## src/rtl/segrw_pkg.sv

```systemverilog
// Shared definitions for the segment read/write arbiter slice: requester IDs,
// op-type encodings and the default geometry of the segment and tag queue.
package segrw_pkg;

    localparam int AW_DEFAULT         = 4;
    localparam int DW_DEFAULT         = 8;
    localparam int TAGQ_DEPTH_DEFAULT = 4;

    typedef logic req_id_t;

    localparam req_id_t REQ0 = 1'b0;
    localparam req_id_t REQ1 = 1'b1;

    localparam logic OP_READ  = 1'b0;
    localparam logic OP_WRITE = 1'b1;

    // The requester that gets priority after the given one has been served.
    function automatic req_id_t other_req(input req_id_t id);
        return ~id;
    endfunction

endpackage

```

## src/rtl/segrw_tagq.sv

```systemverilog
// In-order tag queue: remembers which requester issued each outstanding read
// so the returning words can be steered back. 1-bit wide, DEPTH deep.
module segrw_tagq
    import segrw_pkg::*;
#(
    parameter int DEPTH = TAGQ_DEPTH_DEFAULT,
    localparam int PW = $clog2(DEPTH),
    localparam int CW = PW + 1
) (
    input  logic          clock,
    input  logic          reset,
    input  logic          push,
    input  logic          pop,
    input  req_id_t       din,
    output req_id_t       dout,
    output logic          empty,
    output logic          full,
    output logic [CW-1:0] count
);

    logic [DEPTH-1:0] mem;
    logic [PW-1:0]    wr_ptr;
    logic [PW-1:0]    rd_ptr;
    logic             do_push;
    logic             do_pop;

    // Status flags come straight from the registered count; a push while full
    // is refused even if a pop happens in the same cycle.
    always_comb begin
        empty   = (count == '0);
        full    = (count == CW'(DEPTH));
        do_push = push & ~full;
        do_pop  = pop & ~empty;
        dout    = mem[rd_ptr];
    end

    // Storage, wrapping pointers and occupancy count.
    always_ff @(posedge clock or negedge reset) begin
        if (!reset) begin
            mem    <= '0;
            wr_ptr <= '0;
            rd_ptr <= '0;
            count  <= '0;
        end else begin
            if (do_push) begin
                mem[wr_ptr] <= din;
                wr_ptr      <= wr_ptr + PW'(1);
            end
            if (do_pop) begin
                rd_ptr <= rd_ptr + PW'(1);
            end
            case ({do_push, do_pop})
                2'b10:   count <= count + CW'(1);
                2'b01:   count <= count - CW'(1);
                default: count <= count;
            endcase
        end
    end

endmodule

```

## src/rtl/segrw_arb2.sv

```systemverilog
// Two-requester round-robin arbiter in front of a single segment read/write
// port. Ops pass through combinationally; read return data is steered back to
// the issuing requester using an in-order tag queue.
module segrw_arb2
    import segrw_pkg::*;
#(
    parameter int AW         = AW_DEFAULT,
    parameter int DW         = DW_DEFAULT,
    parameter int TAGQ_DEPTH = TAGQ_DEPTH_DEFAULT,
    localparam int CW = $clog2(TAGQ_DEPTH) + 1
) (
    input  logic          clock,
    input  logic          reset,

    input  logic [AW-1:0] r0_addr,
    input  logic [DW-1:0] r0_dataW,
    input  logic          r0_write,
    input  logic          r0_valid,
    output logic          r0_ready,
    output logic [DW-1:0] r0_dataR,
    output logic          r0_rvalid,
    input  logic          r0_rready,

    input  logic [AW-1:0] r1_addr,
    input  logic [DW-1:0] r1_dataW,
    input  logic          r1_write,
    input  logic          r1_valid,
    output logic          r1_ready,
    output logic [DW-1:0] r1_dataR,
    output logic          r1_rvalid,
    input  logic          r1_rready,

    output logic [AW-1:0] seg_addr,
    output logic [DW-1:0] seg_dataW,
    output logic          seg_write,
    output logic          seg_valid,
    input  logic          seg_ready,
    input  logic [DW-1:0] seg_dataR,
    input  logic          seg_rvalid,
    output logic          seg_rready,

    output logic [CW-1:0] outstanding,
    output logic          err
);

    req_id_t       rr_ptr;
    req_id_t       grant;
    req_id_t       head_id;
    logic          elig0;
    logic          elig1;
    logic          accept;
    logic          tagq_push;
    logic          tagq_pop;
    logic          tagq_empty;
    logic          tagq_full;
    logic [CW-1:0] tagq_count;

    // Eligibility and grant: a read may only issue if the tag queue has room,
    // writes are never blocked by the queue. Ties go to rr_ptr.
    always_comb begin
        elig0 = r0_valid & ((r0_write == OP_WRITE) | ~tagq_full);
        elig1 = r1_valid & ((r1_write == OP_WRITE) | ~tagq_full);
        if (elig0 & elig1) begin
            grant = rr_ptr;
        end else if (elig1) begin
            grant = REQ1;
        end else begin
            grant = REQ0;
        end
    end

    // Issue path: mux the granted op onto the segment and hand back ready.
    always_comb begin
        seg_valid = elig0 | elig1;
        if (grant == REQ1) begin
            seg_addr  = r1_addr;
            seg_dataW = r1_dataW;
            seg_write = r1_write;
        end else begin
            seg_addr  = r0_addr;
            seg_dataW = r0_dataW;
            seg_write = r0_write;
        end
        r0_ready  = (grant == REQ0) & elig0 & seg_ready;
        r1_ready  = (grant == REQ1) & elig1 & seg_ready;
        accept    = seg_valid & seg_ready;
        tagq_push = accept & (seg_write == OP_READ);
    end

    // Return path: the queue head names the owner of the next returning word.
    // With an empty queue any stray word is swallowed so the segment never stalls.
    always_comb begin
        r0_rvalid  = seg_rvalid & ~tagq_empty & (head_id == REQ0);
        r1_rvalid  = seg_rvalid & ~tagq_empty & (head_id == REQ1);
        r0_dataR   = (~tagq_empty & (head_id == REQ0)) ? seg_dataR : '0;
        r1_dataR   = (~tagq_empty & (head_id == REQ1)) ? seg_dataR : '0;
        seg_rready = tagq_empty | ((head_id == REQ1) ? r1_rready : r0_rready);
        tagq_pop   = seg_rvalid & seg_rready & ~tagq_empty;
    end

    // Round-robin pointer: after an accept the other requester wins a tie.
    always_ff @(posedge clock or negedge reset) begin
        if (!reset) begin
            rr_ptr <= REQ0;
        end else if (accept) begin
            rr_ptr <= other_req(grant);
        end
    end

    // Sticky protocol error: return data arrived with nothing outstanding.
    always_ff @(posedge clock or negedge reset) begin
        if (!reset) begin
            err <= 1'b0;
        end else if (seg_rvalid & tagq_empty) begin
            err <= 1'b1;
        end
    end

    assign outstanding = tagq_count;

    segrw_tagq #(
        .DEPTH (TAGQ_DEPTH)
    ) u_tagq (
        .clock (clock),
        .reset (reset),
        .push  (tagq_push),
        .pop   (tagq_pop),
        .din   (grant),
        .dout  (head_id),
        .empty (tagq_empty),
        .full  (tagq_full),
        .count (tagq_count)
    );

endmodule

```

## config.mk

```make
export PLATFORM = asap7
export DESIGN_NAME = segrw_arb2
export DESIGN_NICKNAME = d
export VERILOG_FILES = /design/src/rtl/segrw_pkg.sv /design/src/rtl/segrw_tagq.sv /design/src/rtl/segrw_arb2.sv
export SDC_FILE = /design/constraint.sdc
export NUM_CORES = 1
export LEC_CHECK = 0
export BUFFER_PORTS_ARGS = -buffer_cell BUFx4_ASAP7_75t_R
export CAP_MARGIN = 30
export CORE_MARGIN = 1.2
export CORE_UTILIZATION = 45
export CORNER = WC
export DETAILED_ROUTE_END_ITERATION = 7
export PLACE_DENSITY_LB_ADDON = 0.05
export SLEW_MARGIN = 0
export SYNTH_ARGS = -nofsm -noshare
export SYNTH_HDL_FRONTEND = slang
export SYNTH_SLANG_ARGS = --single-unit
export TNS_END_PERCENT = 5
```

## constraint.sdc

```tcl
# times in ps, capacitances in fF
create_clock -name clock -period 950 [get_ports clock]
set_clock_uncertainty 20 [all_clocks]
set_input_delay 190 -clock clock [delete_from_list [all_inputs] [get_ports clock]]
set_output_delay 190 -clock clock [all_outputs]
set_load 5 [all_outputs]
```

==> results of run 1 <==
-- worst paths after layout --
path,startpoint,to,depth (start not counted)
hold / removal,u_tagq.mem[1],u_tagq.mem[1],1
min in group asynchronous,reset,u_tagq.count[0],1
hold reg to reg,u_tagq.mem[1],u_tagq.mem[1],1
setup / recovery,u_tagq.count[0],r0_ready,6
setup reg to reg,u_tagq.count[1],u_tagq.mem[3],6
max in group asynchronous,reset,u_tagq.mem[1],1
-- metrics by stage --
stage	cell area [um2]	power [mW]	utilization, %	std cells
2_1_floorplan	16.66	0.1094	-	146
3_3_place_gp	25.68	0.1439	76.23	263
3_5_place_dp	25.68	0.1454	76.23	263
4_1_cts	25.97	0.1527	77.10	267
5_1_grt	25.97	0.1578	77.10	267
6_report	25.97	0.1521	77.10	267
-- layout make-up --
type / count / area (um2) / share of cell area [%]
sequential: 13 / 4.928 / 18.98
multi-input combinational: 101 / 10.16 / 39.14
timing repair buffer: 80 / 8.165 / 31.44
clock buffer: 4 / 0.2916 / 1.123
tap: 42 / 1.225 / 4.716
tie: 13 / 0.5686 / 2.190
inverter: 14 / 0.6269 / 2.414
-- cell families after synthesis --
logic type	count (synthesis)	synth area share, %
xor gates and xnor gates	8	8.130
DFF	13	30.53
AOI/OAI and AO/OA	32	20.51
buffers and inverters	19	6.233
other	1	0.2710
and+or+nand+nor	61	34.33
-- Yosys cell counts --
cell type / count
AND2x2: 13
AND3x1: 30
AO21x1: 15
AO21x2: 1
AO22x2: 2
AOI211x1: 1
AOI21x1: 1
BUFx2: 4
BUFx3: 1
DFFASRHQNx1: 13
INVx1: 13
INVx2: 1
NAND2x1: 10
NAND2x2: 1
NAND3x1: 1
NOR2x1: 3
NOR3x1: 1
OA211x2: 4
OA21x2: 6
OAI21x1: 2
OR2x2: 1
OR3x1: 1
TIEHIx1: 1
XNOR2x1: 2
XNOR2x2: 6
-- report_power, final --
group	internal, mW	switching, mW
clock network	0.00332	0.00401
registers	0.0231	0.00702
logic	0.0540	0.0604
-- state kept, by name, summed over array words and instances, names as in the netlist --
register	count
u_tagq.wr_ptr	2
u_tagq.mem	4
u_tagq.count	3
rr_ptr	1
u_tagq.rd_ptr	2
err	1
-- layer usage --
metal | vias to the layer above | part of all wire, %
M6 | 0 | 0
M1 | 618 | -
M5 | 0 | 9.7
M2 | 747 | 30
M4 | 40 | 13
M3 | 119 | 47
M7 | - | 0
-- critical path: cells and delay by family (launching register included) --
kind / cells / cell delay [ps]
AO/OA/AOI/OAI: 1 / 68
buffers and inverters: 1 / 44
AND/OR/NAND/NOR: 4 / 233
flip-flops: 1 / 122
==> metrics.txt, run 1 <==
area grow syn2layout=60.89%; FF+latch count, synth=13; CP Launch Type=flop; M2 WL=133 um; proportion of layout cells with a drive suffix above 1=52.89%; WS Path Type=reg2out; Max Cap Viol=0; setup repair after global routing missed its margin=no; pre-CTS WS=235.6 ps; DR pass1 iterations=3; Global Route M2 Usage=14.74%; Final #Nets=268; highest-count cells in the layout ignoring fill and taps=BUFx4 (80), AND3x1 (30), AO21x1 (15); grt peak-use layer=M3; Synth top area share=30.53%; Worst path max stage delay=122 ps; clk sinks=13; YS warnings=1; Core Rows=21; M3 GRT Util=16.62%; slack of the worst reg-to-reg path=459 ps; CP max-delay cell=DFFASRHQNx1; fin. max-slew vios=0; antenna viol nets, final=0; Area contributors post-synth=DFFASRHQNx1 (31%), AND3x1 (16%), AO21x1 (8.1%); CP max FO=18; PortBufs=80; GPL Wtd Cong=0.5125; period utilization=78.23%; initial detailed-routing violation count=18; largest net degree at the start of global routing=19; post-synthesis sequential area ratio=30.53%; Initial Util=47.92%; total grt overflow=0; Longest Clk Path Bufs=2; # diodes=0; core area=33.68 um2; Worst Path Required=740 ps; post-synth top area cell=DFFASRHQNx1; Data arrival, critical path=533 ps; Final setup viols=0; vias in the first global route=1531; Avg Synthesized Cell Area=0.1204 um2; DR WL/cell=1.663 um; drt drc=0; pwr dens=5858 nW/um2; CTS Buf Count=3; CTS resizes=0; clock slew at reported path FFs=36 ps; Clock Latency Late Sink=62 ps; global-route wire length before repair=698 um; DP HPWL=384.9 um; setup bufs post-CTS=0; M4 Routed Length=58 um; Min Hold Slack=74.35 ps; Die Area=70.36 um2; Netlist cell types=25; Mapped Cells=134; Hold Fails Final Rpt=0; crit-path cells=AND2x2 > NAND2x1 > OAI21x1 > NAND2x2 > AND3x1 > BUFx4; H-tree depth=1; peak supply drop=1.754 mV; most common cell after layout, fill and taps aside=BUFx4; Relative slew margins=46.83%; Die W=8.388 um; CTS tree=built; setup ws final=206.8 ps; Worst Max-Slew Pin Slew=170.1 ps; M4 Track Usage GR=3.637%; worst min path class=reg2reg; final WL=444 um; setup_tns=0 ps; Total GRT Usage=7.958%; via density per instance=5.708; CTS Root Cell=BUFx2; Worst setup EP type=output pin; Die Span Y=8.388 um; via count=1524; hold bufs inserted after CTS=0; Final min period=743.2 ps; Leak=310.7 nW; DR WL M3=209 um; I/O Pins=81; status=finished, final reports clean; fillers=176; fmax=1345 MHz; Mapped Area=16.14 um2
(Power assumes the default switching activity.)
==> inputs of run 2 (changes only) <==
--- a/config.mk
+++ b/config.mk
@@ -8,7 +8,7 @@
 export BUFFER_PORTS_ARGS = -buffer_cell BUFx4_ASAP7_75t_R
 export CAP_MARGIN = 30
 export CORE_MARGIN = 1.2
-export CORE_UTILIZATION = 45
+export CORE_UTILIZATION = 40
 export CORNER = WC
 export DETAILED_ROUTE_END_ITERATION = 7
 export PLACE_DENSITY_LB_ADDON = 0.05
==> constraint.sdc (replaced) <==
# times in ps, capacitances in fF
create_clock -name clock -period 664 [get_ports clock]
set_clock_uncertainty 20 [all_clocks]
set_input_delay 132.8 -clock clock [delete_from_list [all_inputs] [get_ports clock]]
set_output_delay 132.8 -clock clock [all_outputs]
set_load 5 [all_outputs]
==> metrics.txt, run 2 (same netlist as run 1, synthesis figures left out) <==
Clock Latency Late Sink=64 ps (+2 ps); Min Hold Slack=46.74 ps (-27.61 ps); CTS tree=built; peak supply drop=2.452 mV (+40%); largest net degree at the start of global routing=17 (-2); CP Launch Type=flop; r2r startpoint=u_tagq.count[1]; Core Rows=22 (+4.8%); dpl cells=265 (+0.76%); core area=37.21 um2 (+10%); clock slew at reported path FFs=41 ps (+5 ps); antenna viol nets, final=0 (unchanged); Data arrival, critical path=491 ps (-43 ps); status=finished, final reports clean; Worst Path Required=511 ps (-229 ps); most common cell after layout, fill and taps aside=BUFx4; worst min path class=in2async; clk sinks=13 (unchanged); period utilization=96.91%; GPL Wtd Cong=0.5114 (-0.21%); Worst R2R Path Depth=7 (+1); Die W=8.752 um (+4.3%); PortBufs=80 (unchanged); fillers=195 (+11%); proportion of layout cells with a drive suffix above 1=54.78% (+1.9 points); Core Util, Final=72.18% (-4.9 points); Placed Instance Area=25.73 um2 (+0.23%); Hold Fails Final Rpt=0 (unchanged); DR WL/cell=1.664 um (about the same); area grow syn2layout=66.40%; CTS Root Cell=BUFx2; Most flops, register=u_tagq.mem; Total GRT Usage=7.329% (-0.63 points); Final setup viols=0 (unchanged); setup repair after global routing missed its margin=no; I/O Pins=81 (unchanged); drt drc=0 (unchanged); Die Span Y=8.752 um (+4.3%); Final #Nets=273 (+1.9%); vias in the first global route=1567 (+2.4%); CTS Buf Count=3 (unchanged); Max Cap Viol=0 (unchanged); via density per instance=5.964 (+4.5%); DP HPWL=400.2 um (+4.0%); max FFs per register=4 (unchanged); initial detailed-routing violation count=22 (+4); DR pass1 iterations=2 (-1); pwr dens=8417 nW/um2 (+44%); # diodes=0 (unchanged); total grt overflow=0 (unchanged); setup ws final=20.51 ps (-186.3 ps); Leak=325.7 nW (+4.8%); CP max FO=15 (-3); final instance area=26.86 um2 (+3.4%); fin. max-slew vios=0 (unchanged); WS Path Type=reg2out; Reg-to-Reg End=u_tagq.mem[3]; Final min period=643.5 ps; final WL=456 um (+2.7%); Worst setup EP type=output pin; Longest Clk Path Bufs=2 (unchanged); pre-CTS WS=65.52 ps (-170.1 ps); final std cells w/o fill=274 (+2.6%); Initial Util=43.38% (-4.5 points); Worst Max-Slew Pin Slew=164.6 ps (-5.554 ps); slack of the worst reg-to-reg path=205 ps (-255 ps); fmax=1554 MHz; Final Power=226.0 uW (+49%); Regs by FF count=u_tagq.mem x4, u_tagq.count x3; global-route wire length before repair=719 um (+3.0%); via count=1634 (+7.2%); highest-count cells in the layout ignoring fill and taps=BUFx4 (80), AND3x1 (30), AO21x1 (15); Relative slew margins=48.56% (+1.7 points); H-tree depth=1 (unchanged); setup_tns=0 ps (unchanged); Die Area=76.60 um2 (+8.9%)
[run 2: changes by cell type in the layout (fill, tap and decap cells not counted), sizes merged]
cell,before,now
BUF,84,89
[run 2: critical path: stages (launching register included)]
cell	delay, ps
DFFASRHQNx1	110
AND2x2	53
NAND2x2	22
OAI21x1	82
NAND2x2	39
BUFx6f	40
AO21x1	32
BUFx4	47
[run 2: layout make-up]
class | count | area, um2 | share of cell area (%)
Multi-Input combinational cell | 101 | 10.28 | 38.27
Timing Repair Buffer | 85 | 8.748 | 32.57
Sequential cell | 13 | 4.928 | 18.35
Tap cell | 44 | 1.283 | 4.777
Inverter | 14 | 0.6269 | 2.334
Tie cell | 13 | 0.5686 | 2.117
Clock buffer | 4 | 0.4228 | 1.574
[run 2: timing repair]
| item | CTS | global route |
|---|---|---|
| setup buffers | 1 | 4 |
| hold buffers | 0 | 0 |
| gates resized for setup | 0 | 4 |
| endpoints found under the setup margin | 14 | 23 |
| pin swaps | 1 | 2 |
[run 2: report_power, final]
group / internal (mW) / total [mW] / leakage (nW) / switching [mW]
clock network: 0.00853 / 0.0148 / 7.07 / 0.00631
registers: 0.0329 / 0.0423 / 33.6 / 0.00935
logic: 0.0802 / 0.169 / 285 / 0.0884
total: 0.122 / 0.226 / 326 / 0.104
[run 2: routing by layer]
layer  track usage (%)  vias up  wire length, um
M1                   -      629                -
M5               3.989        0               54
M4               3.195       58               43
M2               12.91      816              141
M7                   0        -                0
M6                   0        0                0
M3               15.69      131              217
[run 2: how the worst max path moves through the flow]
stage / from / endpoint / slack (ps) / cells past startpoint
floorplan: u_tagq.count[2] / seg_addr[0] / 112 / 6
global placement: r0_valid / r0_ready / 74 / 6
detailed placement: u_tagq.count[0] / r0_ready / 66 / 6
CTS: u_tagq.count[0] / r0_ready / 3 / 6
global route: u_tagq.count[1] / seg_dataW[1] / 0.8 / 7
finish: u_tagq.count[1] / seg_dataW[6] / 21 / 7
==> inputs of run 3 (changes only) <==
--- a/config.mk
+++ b/config.mk
@@ -8,7 +8,7 @@
 export BUFFER_PORTS_ARGS = -buffer_cell BUFx4_ASAP7_75t_R
 export CAP_MARGIN = 30
 export CORE_MARGIN = 1.2
-export CORE_UTILIZATION = 40
+export CORE_UTILIZATION = 44
 export CORNER = WC
 export DETAILED_ROUTE_END_ITERATION = 7
 export PLACE_DENSITY_LB_ADDON = 0.05
==> constraint.sdc (replaced) <==
# times in ps, capacitances in fF
create_clock -name clock -period 673 [get_ports clock]
set_clock_uncertainty 20 [all_clocks]
set_input_delay 134.6 -clock clock [delete_from_list [all_inputs] [get_ports clock]]
set_output_delay 134.6 -clock clock [all_outputs]
set_load 5 [all_outputs]
==> metrics.txt, run 3 (same netlist as run 1, synthesis figures left out) <==
DP HPWL=397 um (-0.80%); Clock Latency Late Sink=62 ps (-2 ps); vias in the first global route=1502 (-4.1%); fmax=1532 MHz; switch share=46.74% (+0.72 points); global-route wire length before repair=681 um (-5.3%); hold bufs inserted after CTS=0 (unchanged); pre-CTS WS=69.21 ps (+3.692 ps); # diodes=0 (unchanged); peak supply drop=2.131 mV (-13%); Worst Max-Slew Pin Slew=169.5 ps (+4.905 ps); setup repair after global routing missed its margin=no; fin. max-slew vios=0 (unchanged); Die W=8.456 um (-3.4%); via density per instance=5.881 (-1.4%); antenna viol nets, final=0 (unchanged); Final setup viols=0 (unchanged); setup_tns=0 ps (unchanged); fillers=189 (-3.1%); Initial Util=47.49% (+4.1 points); most common cell after layout, fill and taps aside=BUFx4; H-tree depth=1 (unchanged); Worst path top cell family by delay=flip-flops; CP max-delay cell=DFFASRHQNx1; cell-internal power=114.4 uW (-6.0%); via count=1582 (-3.2%); Data arrival, critical path=498 ps (+8 ps); setup ws final=20.21 ps (-0.2942 ps); CTS tree=built; largest net degree at the start of global routing=17 (unchanged); Final min period=652.8 ps; highest-count cells in the layout ignoring fill and taps=BUFx4 (80), AND3x1 (30), AO21x1 (15); pwr dens=8223 nW/um2 (-2.3%); PortBufs=80 (unchanged); Worst setup EP type=output pin; Regs by FF count=u_tagq.mem x4, u_tagq.count x3; crit-path cells=AND2x2 > NAND2x1 > OA21x2 > NAND2x2 > BUFx6f > AO21x1 > BUFx4; Die Span Y=8.456 um (-3.4%); Comb pwr share=75.6% (+0.9 points); worst min path class=in2async; Worst Path Required=518 ps (+7 ps); Reg area=4.928 um2 (unchanged); final WL=453 um (-0.66%); CP bufs+invs=2 (unchanged); DR pass1 iterations=3 (+1); register share of total power=19.5% (+0.8 points); period utilization=97.00%; switching pwr=100.6 uW (-3.2%); core area=33.99 um2 (-8.7%); Core Rows=21 (-4.5%); CP max FO=16 (+1); clock network power share=4.9% (-1.7 points); proportion of layout cells with a drive suffix above 1=53.30% (-1.5 points); Final #Nets=270 (-1.1%); initial detailed-routing violation count=41 (+86%); Worst path max stage delay=119 ps (+8 ps); Max Cap Viol=0 (unchanged); drt drc=0 (unchanged); I/O Pins=81 (unchanged); area grow syn2layout=62.24%; Final Power=215.3 uW (-4.7%); CP Launch Type=flop; Multi-input gate area=10.16 um2 (-1.1%); max FFs per register=4 (unchanged); clock slew at reported path FFs=39 ps (-3 ps); total grt overflow=0 (unchanged); Total GRT Usage=7.639% (+0.31 points); Leak=314.4 nW (-3.5%); Longest Clk Path Bufs=2 (unchanged); DR WL/cell=1.684 um (+1.2%); Die Area=71.50 um2 (-6.6%); Most flops, register=u_tagq.mem; CTS Root Cell=BUFx2; Hold Fails Final Rpt=0 (unchanged); status=finished, final reports clean; WS Path Type=reg2out; clk sinks=13 (unchanged); GPL Wtd Cong=0.5372 (+5.0%); Relative slew margins=47.03% (-1.5 points); CTS Buf Count=3 (unchanged)
[run 3: cell types whose count changed in the layout (fill, tap and decap cells not counted), sizes merged]
cell,delta
BUF,-3
[run 3: metal layers]
| metal | vias up | track usage [%] | wire length (um) |
|---|---|---|---|
| M5 | 0 | 3.671 | 44 |
| M6 | 0 | 0 | 0 |
| M4 | 39 | 4.114 | 59 |
| M7 | - | 0 | 0 |
| M3 | 120 | 15.10 | 205 |
| M1 | 622 | - | - |
| M2 | 801 | 14.80 | 144 |
[run 3: worst register-to-register path, delay by kind of cell (launching register included)]
kind | cells | stage delay (ps)
AO/OA/AOI/OAI | 2 | 113
flip-flops | 1 | 119
buffers and inverters | 2 | 84
AND/OR/NAND/NOR | 4 | 136
[run 3: what timing repair did]
item | in CTS | in global routing
pin swaps | 1 | 1
gates resized for setup | 0 | 0
setup buffers | 1 | 1
endpoints found under the setup margin | 7 | 14
[run 3: per-stage QoR]
step / cell area, um2 / hold WS [ps] / std cells / util [%]
2_1_floorplan: 16.66 / 64.53 / 146 / -
6_report: 26.19 / 50.83 / 269 / 77.05
4_1_cts: 26.04 / 52.91 / 268 / 76.62
5_1_grt: 26.19 / 48.42 / 269 / 77.05
3_3_place_gp: 25.68 / 69.83 / 263 / 75.55
3_5_place_dp: 25.68 / 70.63 / 263 / 75.55
[run 3: worst paths after layout]
path	start	end	slack, ps	cells past startpoint
hold reg to reg	u_tagq.mem[1]	u_tagq.mem[1]	70	1
hold / removal	reset	u_tagq.rd_ptr[1]	51	1
setup reg to reg	u_tagq.count[0]	u_tagq.mem[0]	176	8
setup / recovery	u_tagq.count[0]	seg_addr[3]	20	7
min in group clock	u_tagq.mem[1]	u_tagq.mem[1]	70	1
max in group asynchronous	reset	u_tagq.wr_ptr[0]	559	1
[run 3: cell type report]
| type | instances | area share [%] |
|---|---|---|
| tap | 42 | 4.677 |
| multi-input combinational | 101 | 38.81 |
| inverter | 14 | 2.394 |
| timing repair buffer | 82 | 32.02 |
| tie | 13 | 2.171 |
| clock buffer | 4 | 1.114 |
| sequential | 13 | 18.82 |
[run 3: power groups by stage]
stage	Sequential (mW)	Clock, mW	Combinational (mW)
2_1_floorplan	0.0414	0	0.113
3_3_place_gp	0.0421	0	0.161
3_5_place_dp	0.0426	0	0.162
4_1_cts	0.0420	0.0104	0.163
5_1_grt	0.0429	0.0111	0.169
6_report	0.0420	0.0105	0.163
